==> src/rtl/vid_pkg.sv <==
// Shared types and helpers for the internal video timing / test-pattern source.
package vid_pkg;

    typedef enum logic [1:0] {
        MODE_SOLID = 2'd0,
        MODE_GRAD  = 2'd1,
        MODE_BARS  = 2'd2,
        MODE_CHECK = 2'd3
    } mode_e;

    typedef enum logic [1:0] {
        SEG_SYNC = 2'd0,
        SEG_BP   = 2'd1,
        SEG_ACT  = 2'd2,
        SEG_FP   = 2'd3
    } seg_e;

    typedef enum logic {
        ST_IDLE = 1'b0,
        ST_RUN  = 1'b1
    } state_e;

    function automatic int unsigned seg_total(input int unsigned sync,
                                              input int unsigned bp,
                                              input int unsigned act,
                                              input int unsigned fp);
        return sync + bp + act + fp;
    endfunction

endpackage

==> src/rtl/vin_pattern_gen_if.sv <==
// Video output bundle: syncs, data-enable and one pixel group per clock.
interface vin_pattern_gen_if #(
    parameter int unsigned PIX_W = 8,
    parameter int unsigned PPC   = 1
);
    logic                   v_vsync;
    logic                   v_hsync;
    logic                   v_de;
    logic [PIX_W*PPC-1:0]   v_pixel;

    modport master (output v_vsync, v_hsync, v_de, v_pixel);
    modport slave  (input  v_vsync, v_hsync, v_de, v_pixel);
endinterface

==> src/rtl/vid_axis_counter.sv <==
// One timing axis (line or frame): position counter, segment decode and wrap strobe.
module vid_axis_counter import vid_pkg::*; #(
    parameter int unsigned SYNC = 2,
    parameter int unsigned BP   = 2,
    parameter int unsigned ACT  = 4,
    parameter int unsigned FP   = 2,
    localparam int unsigned TOT = seg_total(SYNC, BP, ACT, FP),
    localparam int unsigned W   = $clog2(TOT)
) (
    input  logic         clk,
    input  logic         rst,
    input  logic         inc,
    output logic [W-1:0] cnt,
    output seg_e         seg,
    output logic         wrap
);

    assign wrap = inc && (cnt == W'(TOT - 1));

    always_ff @(posedge clk) begin
        if (rst)
            cnt <= '0;
        else if (wrap)
            cnt <= '0;
        else if (inc)
            cnt <= cnt + W'(1);
    end

    always_comb begin
        if (cnt < W'(SYNC))
            seg = SEG_SYNC;
        else if (cnt < W'(SYNC + BP))
            seg = SEG_BP;
        else if (cnt < W'(SYNC + BP + ACT))
            seg = SEG_ACT;
        else
            seg = SEG_FP;
    end

endmodule

==> src/rtl/vin_pattern_gen.sv <==
// Programmable video timing generator with selectable test patterns, PPC pixels per clock.
//   state   | meaning
//   ST_IDLE | counters parked at 0, all outputs inactive, waiting for en
//   ST_RUN  | counters advancing; en is only re-examined at the frame wrap
module vin_pattern_gen import vid_pkg::*; #(
    parameter int unsigned H_FP      = 32,
    parameter int unsigned H_SYNC    = 96,
    parameter int unsigned H_BP      = 152,
    parameter int unsigned H_ACT     = 800,
    parameter int unsigned V_FP      = 1,
    parameter int unsigned V_SYNC    = 3,
    parameter int unsigned V_BP      = 46,
    parameter int unsigned V_ACT     = 1200,
    parameter int unsigned PIX_W     = 8,
    parameter int unsigned PPC       = 1,
    parameter bit          HS_POL    = 1'b1,
    parameter bit          VS_POL    = 1'b1,
    parameter int unsigned BAR_SHIFT = 7,
    parameter int unsigned CHK_SHIFT = 5
) (
    input  logic                     clk,
    input  logic                     rst,
    input  logic                     en,
    input  logic [1:0]               mode,
    vin_pattern_gen_if.master        vid,
    output logic                     frame_start,
    output logic [15:0]              frame_cnt,
    output logic                     busy
);

    localparam int unsigned H_TOT = seg_total(H_SYNC, H_BP, H_ACT, H_FP);
    localparam int unsigned V_TOT = seg_total(V_SYNC, V_BP, V_ACT, V_FP);
    localparam int unsigned HW    = $clog2(H_TOT);
    localparam int unsigned VW    = $clog2(V_TOT);
    // x is kept only as wide as the highest bit any pattern looks at; the
    // dropped upper bits cannot influence a pattern, so the result is exact.
    localparam int unsigned XW0   = (PIX_W > BAR_SHIFT + 3) ? PIX_W : BAR_SHIFT + 3;
    localparam int unsigned XW    = (XW0 > CHK_SHIFT + 1) ? XW0 : CHK_SHIFT + 1;
    localparam int unsigned YW    = (VW > CHK_SHIFT + 1) ? VW : CHK_SHIFT + 1;

    state_e               state;
    state_e               state_nxt;
    logic                 run;
    logic [HW-1:0]        hcnt;
    logic [VW-1:0]        vcnt;
    seg_e                 h_seg;
    seg_e                 v_seg;
    logic                 h_wrap;
    logic                 v_wrap;
    mode_e                mode_q;
    logic [XW-1:0]        x_base;
    logic                 y_chk;
    wire  [PIX_W*PPC-1:0] pix_nxt;
    logic                 hs_nxt;
    logic                 vs_nxt;
    logic                 de_nxt;
    logic                 fs_nxt;

    assign run = (state == ST_RUN);

    vid_axis_counter #(
        .SYNC (H_SYNC),
        .BP   (H_BP),
        .ACT  (H_ACT),
        .FP   (H_FP)
    ) u_hcnt (
        .clk  (clk),
        .rst  (rst),
        .inc  (run),
        .cnt  (hcnt),
        .seg  (h_seg),
        .wrap (h_wrap)
    );

    vid_axis_counter #(
        .SYNC (V_SYNC),
        .BP   (V_BP),
        .ACT  (V_ACT),
        .FP   (V_FP)
    ) u_vcnt (
        .clk  (clk),
        .rst  (rst),
        .inc  (h_wrap),
        .cnt  (vcnt),
        .seg  (v_seg),
        .wrap (v_wrap)
    );

    always_ff @(posedge clk) begin
        if (rst)
            state <= ST_IDLE;
        else
            state <= state_nxt;
    end

    always_comb begin
        state_nxt = state;
        case (state)
            ST_IDLE: if (en)              state_nxt = ST_RUN;
            ST_RUN:  if (v_wrap && !en)   state_nxt = ST_IDLE;
            default:                      state_nxt = ST_IDLE;
        endcase
    end

    always_comb begin
        hs_nxt = 1'b0;
        vs_nxt = 1'b0;
        de_nxt = 1'b0;
        fs_nxt = 1'b0;
        if (run) begin
            hs_nxt = (h_seg == SEG_SYNC);
            vs_nxt = (v_seg == SEG_SYNC);
            de_nxt = (h_seg == SEG_ACT) && (v_seg == SEG_ACT);
            fs_nxt = (hcnt == '0) && (vcnt == '0);
        end
    end

    assign x_base = XW'(hcnt - HW'(H_SYNC + H_BP)) * XW'(PPC);
    assign y_chk  = 1'((YW'(vcnt) - YW'(V_SYNC + V_BP)) >> CHK_SHIFT);

    for (genvar l = 0; l < PPC; l++) begin : g_lane
        logic [XW-1:0]    x;
        logic [PIX_W-1:0] lane_pix;

        assign x = x_base + XW'(l);

        always_comb begin
            lane_pix = '0;
            case (mode_q)
                MODE_SOLID: lane_pix = PIX_W'(1) << (PIX_W - 1);
                MODE_GRAD:  lane_pix = x[PIX_W-1:0];
                MODE_BARS:  lane_pix = PIX_W'(x[BAR_SHIFT +: 3]) << (PIX_W - 3);
                MODE_CHECK: lane_pix = {PIX_W{x[CHK_SHIFT] ^ y_chk}};
                default:    lane_pix = '0;
            endcase
        end

        assign pix_nxt[l*PIX_W +: PIX_W] = lane_pix;
    end

    always_ff @(posedge clk) begin
        if (rst) begin
            vid.v_hsync <= ~HS_POL;
            vid.v_vsync <= ~VS_POL;
            vid.v_de    <= 1'b0;
            vid.v_pixel <= '0;
            frame_start <= 1'b0;
            frame_cnt   <= '0;
            busy        <= 1'b0;
            mode_q      <= MODE_SOLID;
        end else begin
            vid.v_hsync <= hs_nxt ? HS_POL : ~HS_POL;
            vid.v_vsync <= vs_nxt ? VS_POL : ~VS_POL;
            vid.v_de    <= de_nxt;
            vid.v_pixel <= de_nxt ? pix_nxt : '0;
            frame_start <= fs_nxt;
            busy        <= run;
            // pattern choice is latched only at the top of a frame
            if (fs_nxt) begin
                frame_cnt <= frame_cnt + 16'd1;
                mode_q    <= mode_e'(mode);
            end
        end
    end

endmodule

==> src/flat_wrapper.sv <==
// flat-port wrapper written by rule: the top's interface ports become plain ports
module vin_pattern_gen_flat import vid_pkg::*;
#(
    parameter int unsigned H_FP      = 32,
    parameter int unsigned H_SYNC    = 96,
    parameter int unsigned H_BP      = 152,
    parameter int unsigned H_ACT     = 800,
    parameter int unsigned V_FP      = 1,
    parameter int unsigned V_SYNC    = 3,
    parameter int unsigned V_BP      = 46,
    parameter int unsigned V_ACT     = 1200,
    parameter int unsigned PIX_W     = 8,
    parameter int unsigned PPC       = 1,
    parameter bit          HS_POL    = 1'b1,
    parameter bit          VS_POL    = 1'b1,
    parameter int unsigned BAR_SHIFT = 7,
    parameter int unsigned CHK_SHIFT = 5
)
  (clk, rst, en, mode, frame_start, frame_cnt, busy, vid_v_vsync, vid_v_hsync, vid_v_de, vid_v_pixel);
  vin_pattern_gen_if #(.PIX_W(PIX_W), .PPC(PPC)) vid_i ();
  input  logic clk;
  input  logic rst;
  input  logic en;
  input  logic [1:0] mode;
  output logic frame_start;
  output logic [15:0] frame_cnt;
  output logic busy;
  output wire logic [$bits(vid_i.v_vsync)-1:0] vid_v_vsync;
  output wire logic [$bits(vid_i.v_hsync)-1:0] vid_v_hsync;
  output wire logic [$bits(vid_i.v_de)-1:0] vid_v_de;
  output wire logic [$bits(vid_i.v_pixel)-1:0] vid_v_pixel;
  assign vid_v_vsync = vid_i.v_vsync;
  assign vid_v_hsync = vid_i.v_hsync;
  assign vid_v_de = vid_i.v_de;
  assign vid_v_pixel = vid_i.v_pixel;
  vin_pattern_gen #(.H_FP(H_FP), .H_SYNC(H_SYNC), .H_BP(H_BP), .H_ACT(H_ACT), .V_FP(V_FP), .V_SYNC(V_SYNC), .V_BP(V_BP), .V_ACT(V_ACT), .PIX_W(PIX_W), .PPC(PPC), .HS_POL(HS_POL), .VS_POL(VS_POL), .BAR_SHIFT(BAR_SHIFT), .CHK_SHIFT(CHK_SHIFT)) u_core (.clk(clk), .rst(rst), .en(en), .mode(mode), .vid(vid_i), .frame_start(frame_start), .frame_cnt(frame_cnt), .busy(busy));
endmodule
==> config.mk <==
export PLATFORM = ihp-sg13g2
export DESIGN_NAME = vin_pattern_gen_flat
export DESIGN_NICKNAME = d
export VERILOG_FILES = /design/src/rtl/vid_pkg.sv /design/src/rtl/vin_pattern_gen_if.sv /design/src/rtl/vid_axis_counter.sv /design/src/rtl/vin_pattern_gen.sv /design/src/flat_wrapper.sv
export SDC_FILE = /design/constraint.sdc
export NUM_CORES = 1
export LEC_CHECK = 0
export ABC_AREA = 0
export CORE_MARGIN = 24
export CORE_UTILIZATION = 66
export DETAILED_ROUTE_END_ITERATION = 8
export DONT_BUFFER_PORTS = 1
export HOLD_SLACK_MARGIN = 0.1
export PLACE_DENSITY = 0.86
export SYNTH_ARGS = -nofsm -noshare
export SYNTH_HDL_FRONTEND = slang
export SYNTH_SLANG_ARGS = --single-unit
export TNS_END_PERCENT = 30
==> constraint.sdc <==
create_clock -name clk -period 3.85 [get_ports clk]
set_input_delay 0.5775 -clock clk [delete_from_list [all_inputs] [get_ports clk]]
set_output_delay 0.5775 -clock clk [all_outputs]
set_load 0.03 [all_outputs]
* Yosys cells after proc, flatten, opt, wreduce, memory -nomap -nowiden *
Index checks and enable logic that the tools add are counted.

word-level totals
  ROM bits = 0
  memories kept = 0
  register bits = 54
  bits in writable memories = 0
  input bits = 5
  output and inout bits = 29
  logic and storage cells = 62
  latch bits = 0

cells by class
  multiplexer cells = 16
  magnitude comparators = 6
  add/sub/neg operators = 5
  equality and inequality tests = 7
  shift-type cells = 0
  $mul = 0
  divide/modulo/power cells = 0
  reductions and logical operators = 14
  bitwise logic cells = 3

operator list
  kind                   count
  $pmux 8 s4             1
  $add 11x1->11 const B  2
  $eq 11x11->1 const B   2
  $logic_not 11->1       2
  $lt 11x11->1 const B   2
  $add 16x1->16 const B  1
  $lt 11x2->1 const B    1
  $lt 11x6->1 const B    1
  $lt 11x7->1 const B    1
  $lt 11x8->1 const B    1
  $mux 1                 10
  $sub 10x8->10 const B  1
  $eq 2x2->1 const B     4
  $mux 2                 4
  $logic_not 2->1        3
  $reduce_or 2->1        3
  $sub 6x6->6 const B    1
  $logic_and 1x1->1      5
  $eq 2x1->1 const B     1
  $not 1->1              2
  $pmux 1 s2             1
  $logic_not 1->1        1
  $xor 1x1->1            1

* Longest topological paths before layout *
Gate-level depths: netlist (run 1).

  depth in word-level cells = 9
  mapped depth = 7
  depth with buffers taken out = 5

* Modules after synthesis *
Synthesis (run 1) repeated with hierarchy kept, for this count alone.

second synthesis, totals
  cell total of the unflattened synthesis = 310
  area, all modules = 5256.1 um^2

by module, submodules not included
  module                             area an instance (um^2)  cells an instance  seq. area each (um^2)  instances
  vin_pattern_gen                    2986.4                   176                1567.6                 1
  vid_axis_counter at u_core.u_vcnt  1139.4                   70                 538.9                  1
  vid_axis_counter at u_core.u_hcnt  1130.4                   64                 538.9                  1

* Worst setup path before layout (run 1) *
No wires, ideal clock.

  kind = register to register
  from = reg u_core.state, in the netlist u_core.run
  to = reg u_core.u_vcnt.cnt[10]
  buffers on the path = 1
  clock period less this slack = 1.267 ns
  cell stages (with the launch flop) = 7
  setup time = 0.120 ns
  setup slack = 2.583 ns
  data arrival time = 1.147 ns
  cells stage by stage = dfrbpq_1 nand4_1 or4_1 buf_4 nor4_1 xnor2_1 nor2_1

on the way
  cells in the longest elaborated chain, start to end = 3

RTL lines
  item                       RTL line                source
  start: declaration         vin_pattern_gen.sv:41   state_e state;
  start signal: assignment   vin_pattern_gen.sv:93   state <= state_nxt;
  $logic_and 1x1->1 *        vid_axis_counter.sv:18  assign wrap = inc && (cnt == W'(TOT - 1));
  $logic_and 1x1->1          vid_axis_counter.sv:18
  $reduce_or 2->1 (no line)  n/a
  end signal: assignment     vid_axis_counter.sv:26  cnt <= cnt + W'(1);
  end: declaration           vid_axis_counter.sv:13  output logic [W-1:0] cnt,

Mark *: on every way between the ends. The rest lies on a longest branch, timed or not.
A chain may end at the register's enable or synchronous reset.

* Final worst setup path (run 1) *
Ends and elaborated chain as after synthesis.

==> qor.yml, run 1 <==
synthesis:
  yosys-top-cells-count: "dfrbpq_1 (54), nor2_1 (37), xnor2_1 (22), a21oi_1 (17), nand3_1 (17)"
  syn_area_mm2: 0.00522
  synth_cells: 308
  synth_top_area_share_pct: 50.7
  yosysSeqAreaShare_pct: 50.7
  synth_top_area_cell: "dfrbpq_1"
  syn_area_per_cell_um2: 17.0
  synth_flop_cell: "dfrbpq_1"
  synth-seq-cells: 54
  synth_cell_types: 31
  synth_most_common_cell: "dfrbpq_1"
  yosys_warnings: 1
  synth_area_leaders: "dfrbpq_1 (51%), xnor2_1 (6.1%), nor2_1 (5.1%)"
timing:
  layout_min_cycle_time_ns: 1.55
  rsz0062_at_grt: "no"
  hold_viol_final: 0
  finalSetupViolCount: 0
  slew_viol_final: 0
  hold-worst-slack_ns: 0.338
  slew_headroom_pct: 83.9
  drv_fanout: 0
  fmax_mhz: 644
  fin_crit_sh_pct: 40.3
  worst_pin_slew_ns: 0.404
  finClkSkew_ns: 0.00622
  setup-tns-final_ns: 0
global_route:
  grt_max_degree: 31
  antenna_found_initial: 0
  grt_pass1_wl_um: 13300
  gr-total-overflow: 0
  grt_usage_pct: 5.91
  grt_pass1_vias: 2231
critical_path:
  path_max_fanout: 8
  crit_required_ns: 3.97
  end_kind: "flip-flop"
  worstSetupPathType: "flip-flop to flip-flop"
  cp.arrival_ns: 1.67
  rrSetupSlack_ns: 2.30
  cp-start-kind: "flip-flop"
floorplanning:
  pin_count: 34
  die_y_um: 137
  initial_core_util_pct: 70.7
  n_tap_cell: 0
  fp.coreArea_mm2: 0.00738
  die_width_um: 137
  rows: 22
  die_area_mm2: 0.0188
hold_path:
  hold_class: "flip-flop to flip-flop"
clock_tree:
  clkSinkCount: 54
  clk_path_buf_depth: 2
  holdBufCountCts: 0
  cts_made_buffers: 9
  htreeDepth: 3
  worstSkewPairLatency_ns: 0.23
  clkTransAtPathRegs_ns: 0.05
  cts_tree: "done"
  clock-root-buffer: "buf_4"
  postCtsSetupRepairBufs: 0
  cts-resized-gates: 0
power:
  ir_drop_mv: 1.37
  p_leak_nw: 133
  power.total_w: 0.00101
  p_per_area_mw_per_mm2: 180
route:
  ant_nets: 0
  routedLengthmetal2_um: 4140
  metal3WireLength_um: 3590
  routed_wl_um: 8020
  routed_via_density: 6.02
  wl_per_cell_um: 22.0
  vias: 2191
  drc: 0
  dr_wl_metal4_um: 303
  first_iter_violations: 153
  firstDrtPassIters: 4
placement:
  port_buffers: 0
  dpl_cell_area_mm2: 0.00551
  place.gp.congestion: 0.486
  hpwl_um: 6220
  dp.cells: 353
job:
  cap_violations: 0
cells_and_area:
  final_cells: 364
  area_growth_pct: 8.20
  n_antenna_cell: 0
  final_area_mm2: 0.00565
  final_net_count: 369
  drive_gt1_share_pct: 3.02
status:
  status: "complete, no violations"
## kinds of logic (layout without fill, tap and decap cells)
family / count (synthesis) / after routing / share of synthesized area [%]
other: 1 / 54 / 0.139
AO/OA/AOI/OAI: 34 / 34 / 6.46
flip-flops: 54 / 54 / 50.7
multiplexers: 5 / 5 / 1.74
buffers and inverters: 30 / 33 / 4.45
AND/OR/NAND/NOR: 151 / 151 / 27.4
XOR/XNOR: 33 / 33 / 9.17
## path summary, 6_finish.rpt
| path | to | cells past startpoint | from |
|---|---|---|---|
| max | u_core.u_vcnt.cnt[10] | 5 | u_core.run |
| max reg2reg | u_core.u_vcnt.cnt[10] | 5 | u_core.run |
| min | u_core.u_hcnt.cnt[5] | 2 | u_core.u_hcnt.cnt[5] |
| min reg2reg | u_core.u_hcnt.cnt[5] | 2 | u_core.u_hcnt.cnt[5] |
## power breakdown
part	internal (W)	total [W]	switching [W]
logic	0.0000150	0.0000377	0.0000227
registers	0.000769	0.000781	0.0000116
clock network	0.0000876	0.000196	0.000108
total	0.000872	0.00101	0.000142
## cell type report
cell class	count	area, um2
Fill cell	305	1730
Inverter	14	76.2
Clock buffer	9	131
Clock inverter	2	10.9
Multi-Input combinational cell	223	2340
Sequential cell	54	2650
Tie cell	54	392
Timing Repair Buffer	8	58.1
## sequential cells by signal, indices dropped and copies added, names as in the netlist
name	flops
u_core.mode_q	2
u_core.vid.v_pixel	8
u_core.vid.v_vsync	1
u_core.vid.v_hsync	1
u_core.vid.v_de	1
u_core.u_vcnt.cnt	11
u_core.frame_start	1
u_core.busy	1
u_core.u_hcnt.cnt	11
u_core.run	1
u_core.frame_cnt	16
## routing by layer
layer   up-vias  part of all wire (%)  global-route usage, %
Metal1     1164                     -                      -
Metal2      965                    52                   14.5
Metal3       62                    45                   9.41
Metal4        0                   3.8                  0.260
Metal5        -                     0                      0
## layout by cell type (no fill, tap or decap)
master	instances
dfrbpq_1	54
tiehi	54
nor2_1	37
xnor2_1	22
nand3_1	17
a21oi_1	17
inv_1	16
nand2_1	14
nand4_1	12
nor2b_1	11
xor2_1	11
nor3_1	10
nor4_1	9
buf_4	9
nand2b_1	8
o21ai_1	8
buf_1	8
and3_1	7
and4_1	5
and2_1	5
mux2_1	5
or4_1	4
a22oi_1	4
or2_1	4
nand3b_1	3
a21o_1	3
or3_1	3
a221oi_1	2
nor4_2	1
nand2b_2	1
## per-stage QoR
stage / utilization (%) / setup slack, ns
3_3_place_gp: 74.6 / 2.30
5_1_grt: 76.5 / 2.11
6_report: 76.5 / 2.30
2_1_floorplan: - / 2.58
3_5_place_dp: 74.6 / 2.30
4_1_cts: 76.5 / 2.28
## critical path: stages, from the launching register on
cell,delay (ns)
dfrbpq_1,0.25
nand4_1,0.38
or4_1,0.39
nor4_1,0.23
xnor2_1,0.14
nor2_1,0.05
(Power assumes the default switching activity.)
==> run 2: changes to the inputs <==
--- a/config.mk
+++ b/config.mk
@@ -7,11 +7,11 @@
 export LEC_CHECK = 0
 export ABC_AREA = 0
 export CORE_MARGIN = 24
-export CORE_UTILIZATION = 66
+export CORE_UTILIZATION = 56
 export DETAILED_ROUTE_END_ITERATION = 8
 export DONT_BUFFER_PORTS = 1
 export HOLD_SLACK_MARGIN = 0.1
-export PLACE_DENSITY = 0.86
+export PLACE_DENSITY = 0.77
 export SYNTH_ARGS = -nofsm -noshare
 export SYNTH_HDL_FRONTEND = slang
 export SYNTH_SLANG_ARGS = --single-unit
==> constraint.sdc (replaced) <==
create_clock -name clk -period 1.4 [get_ports clk]
set_input_delay 0.21 -clock clk [delete_from_list [all_inputs] [get_ports clk]]
set_output_delay 0.21 -clock clk [all_outputs]
set_load 0.03 [all_outputs]
==> qor.yml, run 2 (synthesized netlist as in run 1, its figures left out) <==
route:
  routed_via_density: 5.82
  first_iter_violations: 250
  drc: 0
  wl_per_cell_um: 23.1
  ant_nets: 0
  firstDrtPassIters: 4
  vias: 2370
  routed_wl_um: 9390
floorplanning:
  fp.coreArea_mm2: 0.00875
  die_area_mm2: 0.0209
  rows: 24
  die_width_um: 145
  initial_core_util_pct: 59.7
  n_tap_cell: 0
  pin_count: 34
  die_y_um: 145
critical_path:
  cp-start-kind: "flip-flop"
  path_max_fanout: 7
  end_kind: "flip-flop"
  slowest_delay_ns: 0.30
  cp.arrival_ns: 1.47
  worstSetupPathType: "flip-flop to flip-flop"
  crit_required_ns: 1.52
  cp_slowest_cell: "or4_1"
  path_cells: "buf_4, nand3b_1, or4_1, buf_4, nor3_1, xnor2_1, nor2_1"
  crit_top_cell: "buf_4"
cells_and_area:
  drive_gt1_share_pct: 6.88
  post-route-util_pct: 69.2
  multi_input_area_mm2: 0.00238
  mostFrequentLayoutCell: "tiehi"
  final_net_count: 412
  n_antenna_cell: 0
  num-fill-cells: 425
  regArea_mm2: 0.00265
  final_cells: 407
  top_register: "u_core.frame_cnt"
  reg_top3: "u_core.frame_cnt (16), u_core.u_hcnt.cnt (11), u_core.u_vcnt.cnt (11)"
  largest_reg_flops: 16
  layout_common_cells: "tiehi (54), dfrbpq_1 (52), buf_1 (41)"
  area_growth_pct: 15.9
power:
  power.total_w: 0.00284
  ir_drop_mv: 3.46
  intPower_w: 0.00241
  p_clk_share_pct: 20.0
  seqPwrFrac_pct: 75.0
  p_leak_nw: 193
  p_sw_share_pct: 15.3
  combinationalPowerShare_pct: 4.9
  netSwitchingPower_w: 0.000436
  p_per_area_mw_per_mm2: 470
clock_tree:
  clkTransAtPathRegs_ns: 0.05
  cts_made_buffers: 9
  cts_tree: "done"
  htreeDepth: 3
  clk_path_buf_depth: 2
  clkSinkCount: 54
  worstSkewPairLatency_ns: 0.24
  clock-root-buffer: "buf_4"
hold_path:
  hold_class: "input port to flip-flop"
timing:
  drv_fanout: 0
  slew_headroom_pct: 90.1
  finalSetupViolCount: 0
  finClkSkew_ns: 0.0104
  fin_crit_sh_pct: 96.4
  hold_viol_final: 0
  fmax_mhz: 741
  worst_pin_slew_ns: 0.248
  fin_ws_ns: 0.0500
  layout_min_cycle_time_ns: 1.35
  slew_viol_final: 0
  rsz0062_at_grt: "yes"
status:
  status: "complete, no violations"
placement:
  port_buffers: 0
  hpwl_um: 6990
  place.gp.congestion: 0.512
  dp.cells: 382
  dp_slack_ns: 0.0562
global_route:
  grt_pass1_wl_um: 14600
  grt_max_degree: 25
  antenna_found_initial: 0
  grt_usage_pct: 6.06
  grt_pass1_vias: 2384
  gr-total-overflow: 0
job:
  cap_violations: 0
-- run 2: changes by cell type in the layout (fill, tap and decap cells not counted), sizes merged --
| cell | change |
|---|---|
| buf | +41 |
| dlygate4sd3 | +2 |
-- run 2: layer usage --
layer	wire length, um	part of all wire, %	global-route usage, %	up-vias
Metal1	-	-	-	1250
Metal2	5100	54	15.4	1053
Metal3	3970	42	9.42	67
Metal4	318	3.4	0.129	0
Metal5	0	0	0	-
-- run 2: power by group through the flow --
stage               Clock (W)  Sequential, W  Combinational, W
floorplan                   0        0.00217         0.0000957
global placement            0        0.00216          0.000121
detailed placement          0        0.00216          0.000122
CTS                  0.000581        0.00213          0.000133
global route         0.000647        0.00213          0.000158
finish               0.000570        0.00213          0.000140
-- run 2: what timing repair did --
item / in CTS / in global routing
setup buffers: 0 / 8
gates resized for setup: 0 / 15
hold buffers: 2 / 0
endpoints found under the hold margin: 24 / 0
setup endpoints to repair: 0 / 20
-- run 2: path summary, 6_finish.rpt --
check | slack, ns | cells after the start | end | startpoint
worst max-delay path | 0.05 | 7 | u_core.u_vcnt.cnt[7] | u_core.u_hcnt.cnt[4]
worst min-delay path | 0.14 | 2 | u_core.frame_cnt[11] | rst
worst max register to register | 0.05 | 7 | u_core.u_vcnt.cnt[7] | u_core.u_hcnt.cnt[4]
worst min register to register | 0.36 | 2 | u_core.u_vcnt.cnt[10] | u_core.u_vcnt.cnt[10]
-- run 2: through the flow --
step | instance area [um2] | TNS, ns | hold WS [ns]
finish | 6050 | 0 | 0.136
global route | 6050 | -0.456 | 0.111
CTS | 5890 | 0 | 0.129
detailed placement | 5720 | 0 | 0.277
global placement | 5720 | 0 | 0.276
floorplan | 5610 | 0 | 0.292
-- run 2: layout make-up --
| cell class | instances | share of cell area (%) |
|---|---|---|
| multi-input combinational | 223 | 39.3 |
| clock buffer | 9 | 2.16 |
| tie | 54 | 6.47 |
| timing repair buffer | 51 | 6.83 |
| clock inverter | 2 | 0.180 |
| sequential | 54 | 43.8 |
| inverter | 14 | 1.26 |
-- run 2: worst max-delay path: cells and delay by family, from the launching register on --
kind / cells / cell delay [ns]
xor+xnor: 1 / 0.12
flops: 1 / 0.23
buf+inv: 2 / 0.25
simple gates: 4 / 0.64
==> run 3: changes to the inputs <==
--- a/config.mk
+++ b/config.mk
@@ -11,7 +11,7 @@
 export DETAILED_ROUTE_END_ITERATION = 8
 export DONT_BUFFER_PORTS = 1
 export HOLD_SLACK_MARGIN = 0.1
-export PLACE_DENSITY = 0.77
+export PLACE_DENSITY = 0.86
 export SYNTH_ARGS = -nofsm -noshare
 export SYNTH_HDL_FRONTEND = slang
 export SYNTH_SLANG_ARGS = --single-unit
==> qor.yml, run 3 (synthesized netlist as in run 1, its figures left out) <==
power:
  p_clk_share_pct: 19.7
  p_leak_nw: 200
  p_sw_share_pct: 15.0
  netSwitchingPower_w: 0.000424
  ir_drop_mv: 3.66
  p_per_area_mw_per_mm2: 473
  intPower_w: 0.00241
  seqPwrFrac_pct: 75.3
  combinationalPowerShare_pct: 5.0
placement:
  place.gp.congestion: 0.517
  dpl_cell_area_mm2: 0.00572
  port_buffers: 0
  hpwl_um: 6900
cells_and_area:
  top_register: "u_core.frame_cnt"
  num-fill-cells: 420
  largest_reg_flops: 16
  area_growth_pct: 14.6
  layout_common_cells: "dfrbpq_1 (54), tiehi (54), nor2_1 (37)"
  regArea_mm2: 0.00265
  reg_top3: "u_core.frame_cnt (16), u_core.u_hcnt.cnt (11), u_core.u_vcnt.cnt (11)"
  multi_input_area_mm2: 0.00236
  n_antenna_cell: 0
  drive_gt1_share_pct: 5.99
  final_net_count: 406
  final_area_mm2: 0.00599
clock_tree:
  cts_tree: "done"
  clkTransAtPathRegs_ns: 0.06
  clock-root-buffer: "buf_4"
  clkSinkCount: 54
  clk_path_buf_depth: 2
  htreeDepth: 3
  cts_made_buffers: 9
  worstSkewPairLatency_ns: 0.24
timing:
  slew_viol_final: 0
  slew_headroom_pct: 89.1
  setup-tns-final_ns: 0
  finClkSkew_ns: 0.0130
  hold_viol_final: 0
  layout_min_cycle_time_ns: 1.30
  drv_fanout: 0
  fmax_mhz: 770
  worst_pin_slew_ns: 0.274
  rsz0062_at_grt: "no"
  fin_crit_sh_pct: 92.7
  finalSetupViolCount: 0
critical_path:
  end_kind: "flip-flop"
  worstSetupPathType: "flip-flop to flip-flop"
  rr_startpoint: "u_core.u_hcnt.cnt[5]"
  cp-start-kind: "flip-flop"
  rrSetupSlack_ns: 0.10
  path_cells: "buf_2, nand3b_1, or4_1, buf_1, nor3_1, xnor2_1, nor2_1"
  path_max_fanout: 6
  slowest_delay_ns: 0.28
  rr_worst_depth: 7
  cp.arrival_ns: 1.41
  reg2reg_to: "u_core.u_vcnt.cnt[7]"
  cp_slowest_cell: "or4_1"
  crit_required_ns: 1.52
route:
  first_iter_violations: 225
  wl_per_cell_um: 22.4
  firstDrtPassIters: 4
  ant_nets: 0
  routed_wl_um: 9000
  vias: 2399
  routed_via_density: 5.98
  drc: 0
hold_path:
  whs_path_depth: 2
  hold_path_end: "u_core.run"
  hp-start: "en"
  hold_class: "input port to flip-flop"
global_route:
  grt_pass1_wl_um: 14500
  grt-busiest-layer: "Metal2"
  grt_pass1_vias: 2333
  grt_max_degree: 25
  grt_use_metal4_pct: 0.0215
  use_metal3_pct: 8.56
  grt_usage_pct: 5.92
  gr-total-overflow: 0
  antenna_found_initial: 0
  metal2_usage_pct: 16.0
floorplanning:
  die_area_mm2: 0.0209
  n_tap_cell: 0
  die_y_um: 145
  rows: 24
  fp.coreArea_mm2: 0.00875
  die_width_um: 145
  pin_count: 34
  initial_core_util_pct: 59.7
status:
  status: "complete, no violations"
job:
  cap_violations: 0
-- run 3: final cells by class --
type                       count  area share (%)
tie                           54            6.55
multi-input combinational    223            39.4
inverter                      14            1.27
clock inverter                 2           0.182
sequential                    54            44.2
clock buffer                   9            2.18
timing repair buffer          45            6.24
-- run 3: routing by layer --
metal / routed length [um] / part of all wire, %
Metal2: 4940 / 55
Metal3: 3700 / 41
Metal4: 347 / 3.9
Metal5: 13 / 0.14
-- run 3: how the worst max path moves through the flow --
stage                               from                    end  slack (ns)  cells after the start
floorplan                     u_core.run  u_core.u_vcnt.cnt[10]        0.13                      6
global placement    u_core.u_hcnt.cnt[7]       u_core.mode_q[1]        0.11                      6
detailed placement  u_core.u_hcnt.cnt[4]   u_core.u_vcnt.cnt[7]        0.06                      7
CTS                 u_core.u_hcnt.cnt[7]    u_core.frame_cnt[2]        0.03                      6
global route        u_core.u_hcnt.cnt[3]   u_core.u_vcnt.cnt[7]      0.0007                      7
finish              u_core.u_hcnt.cnt[5]   u_core.u_vcnt.cnt[7]        0.10                      7
-- run 3: timing repair --
item / 4_1_cts / 5_1_grt
endpoints found under the hold margin: 24 / 0
hold buffers: 2 / 0
setup endpoints to repair: 0 / 29
setup buffers: 0 / 2
resized for setup: 0 / 12
-- run 3: power by group through the flow --
stage | registers (W) | logic, W | clock network [W]
3_5_place_dp | 0.00217 | 0.000120 | 0
3_3_place_gp | 0.00217 | 0.000119 | 0
2_1_floorplan | 0.00217 | 0.0000957 | 0
5_1_grt | 0.00213 | 0.000155 | 0.000633
6_report | 0.00214 | 0.000140 | 0.000559
4_1_cts | 0.00213 | 0.000130 | 0.000578
-- run 3: worst max-delay path: cells and delay by family (launching register included) --
family,cells,cell delay [ns]
xor gates and xnor gates,1,0.12
buffers and inverters,2,0.23
DFF,1,0.22
and+or+nand+nor,4,0.61
-- run 3: through the flow --
| stage | util, % | cells | hold WS (ns) | setup WS, ns | power [W] |
|---|---|---|---|---|---|
| floorplan | - | 361 | 0.292 | 0.133 | 0.00227 |
| global placement | 65.4 | 382 | 0.276 | 0.109 | 0.00228 |
| detailed placement | 65.4 | 382 | 0.281 | 0.0620 | 0.00229 |
| CTS | 67.4 | 395 | 0.123 | 0.0302 | 0.00284 |
| global route | 68.4 | 401 | 0.109 | 0.000687 | 0.00292 |
| finish | 68.4 | 401 | 0.131 | 0.102 | 0.00283 |
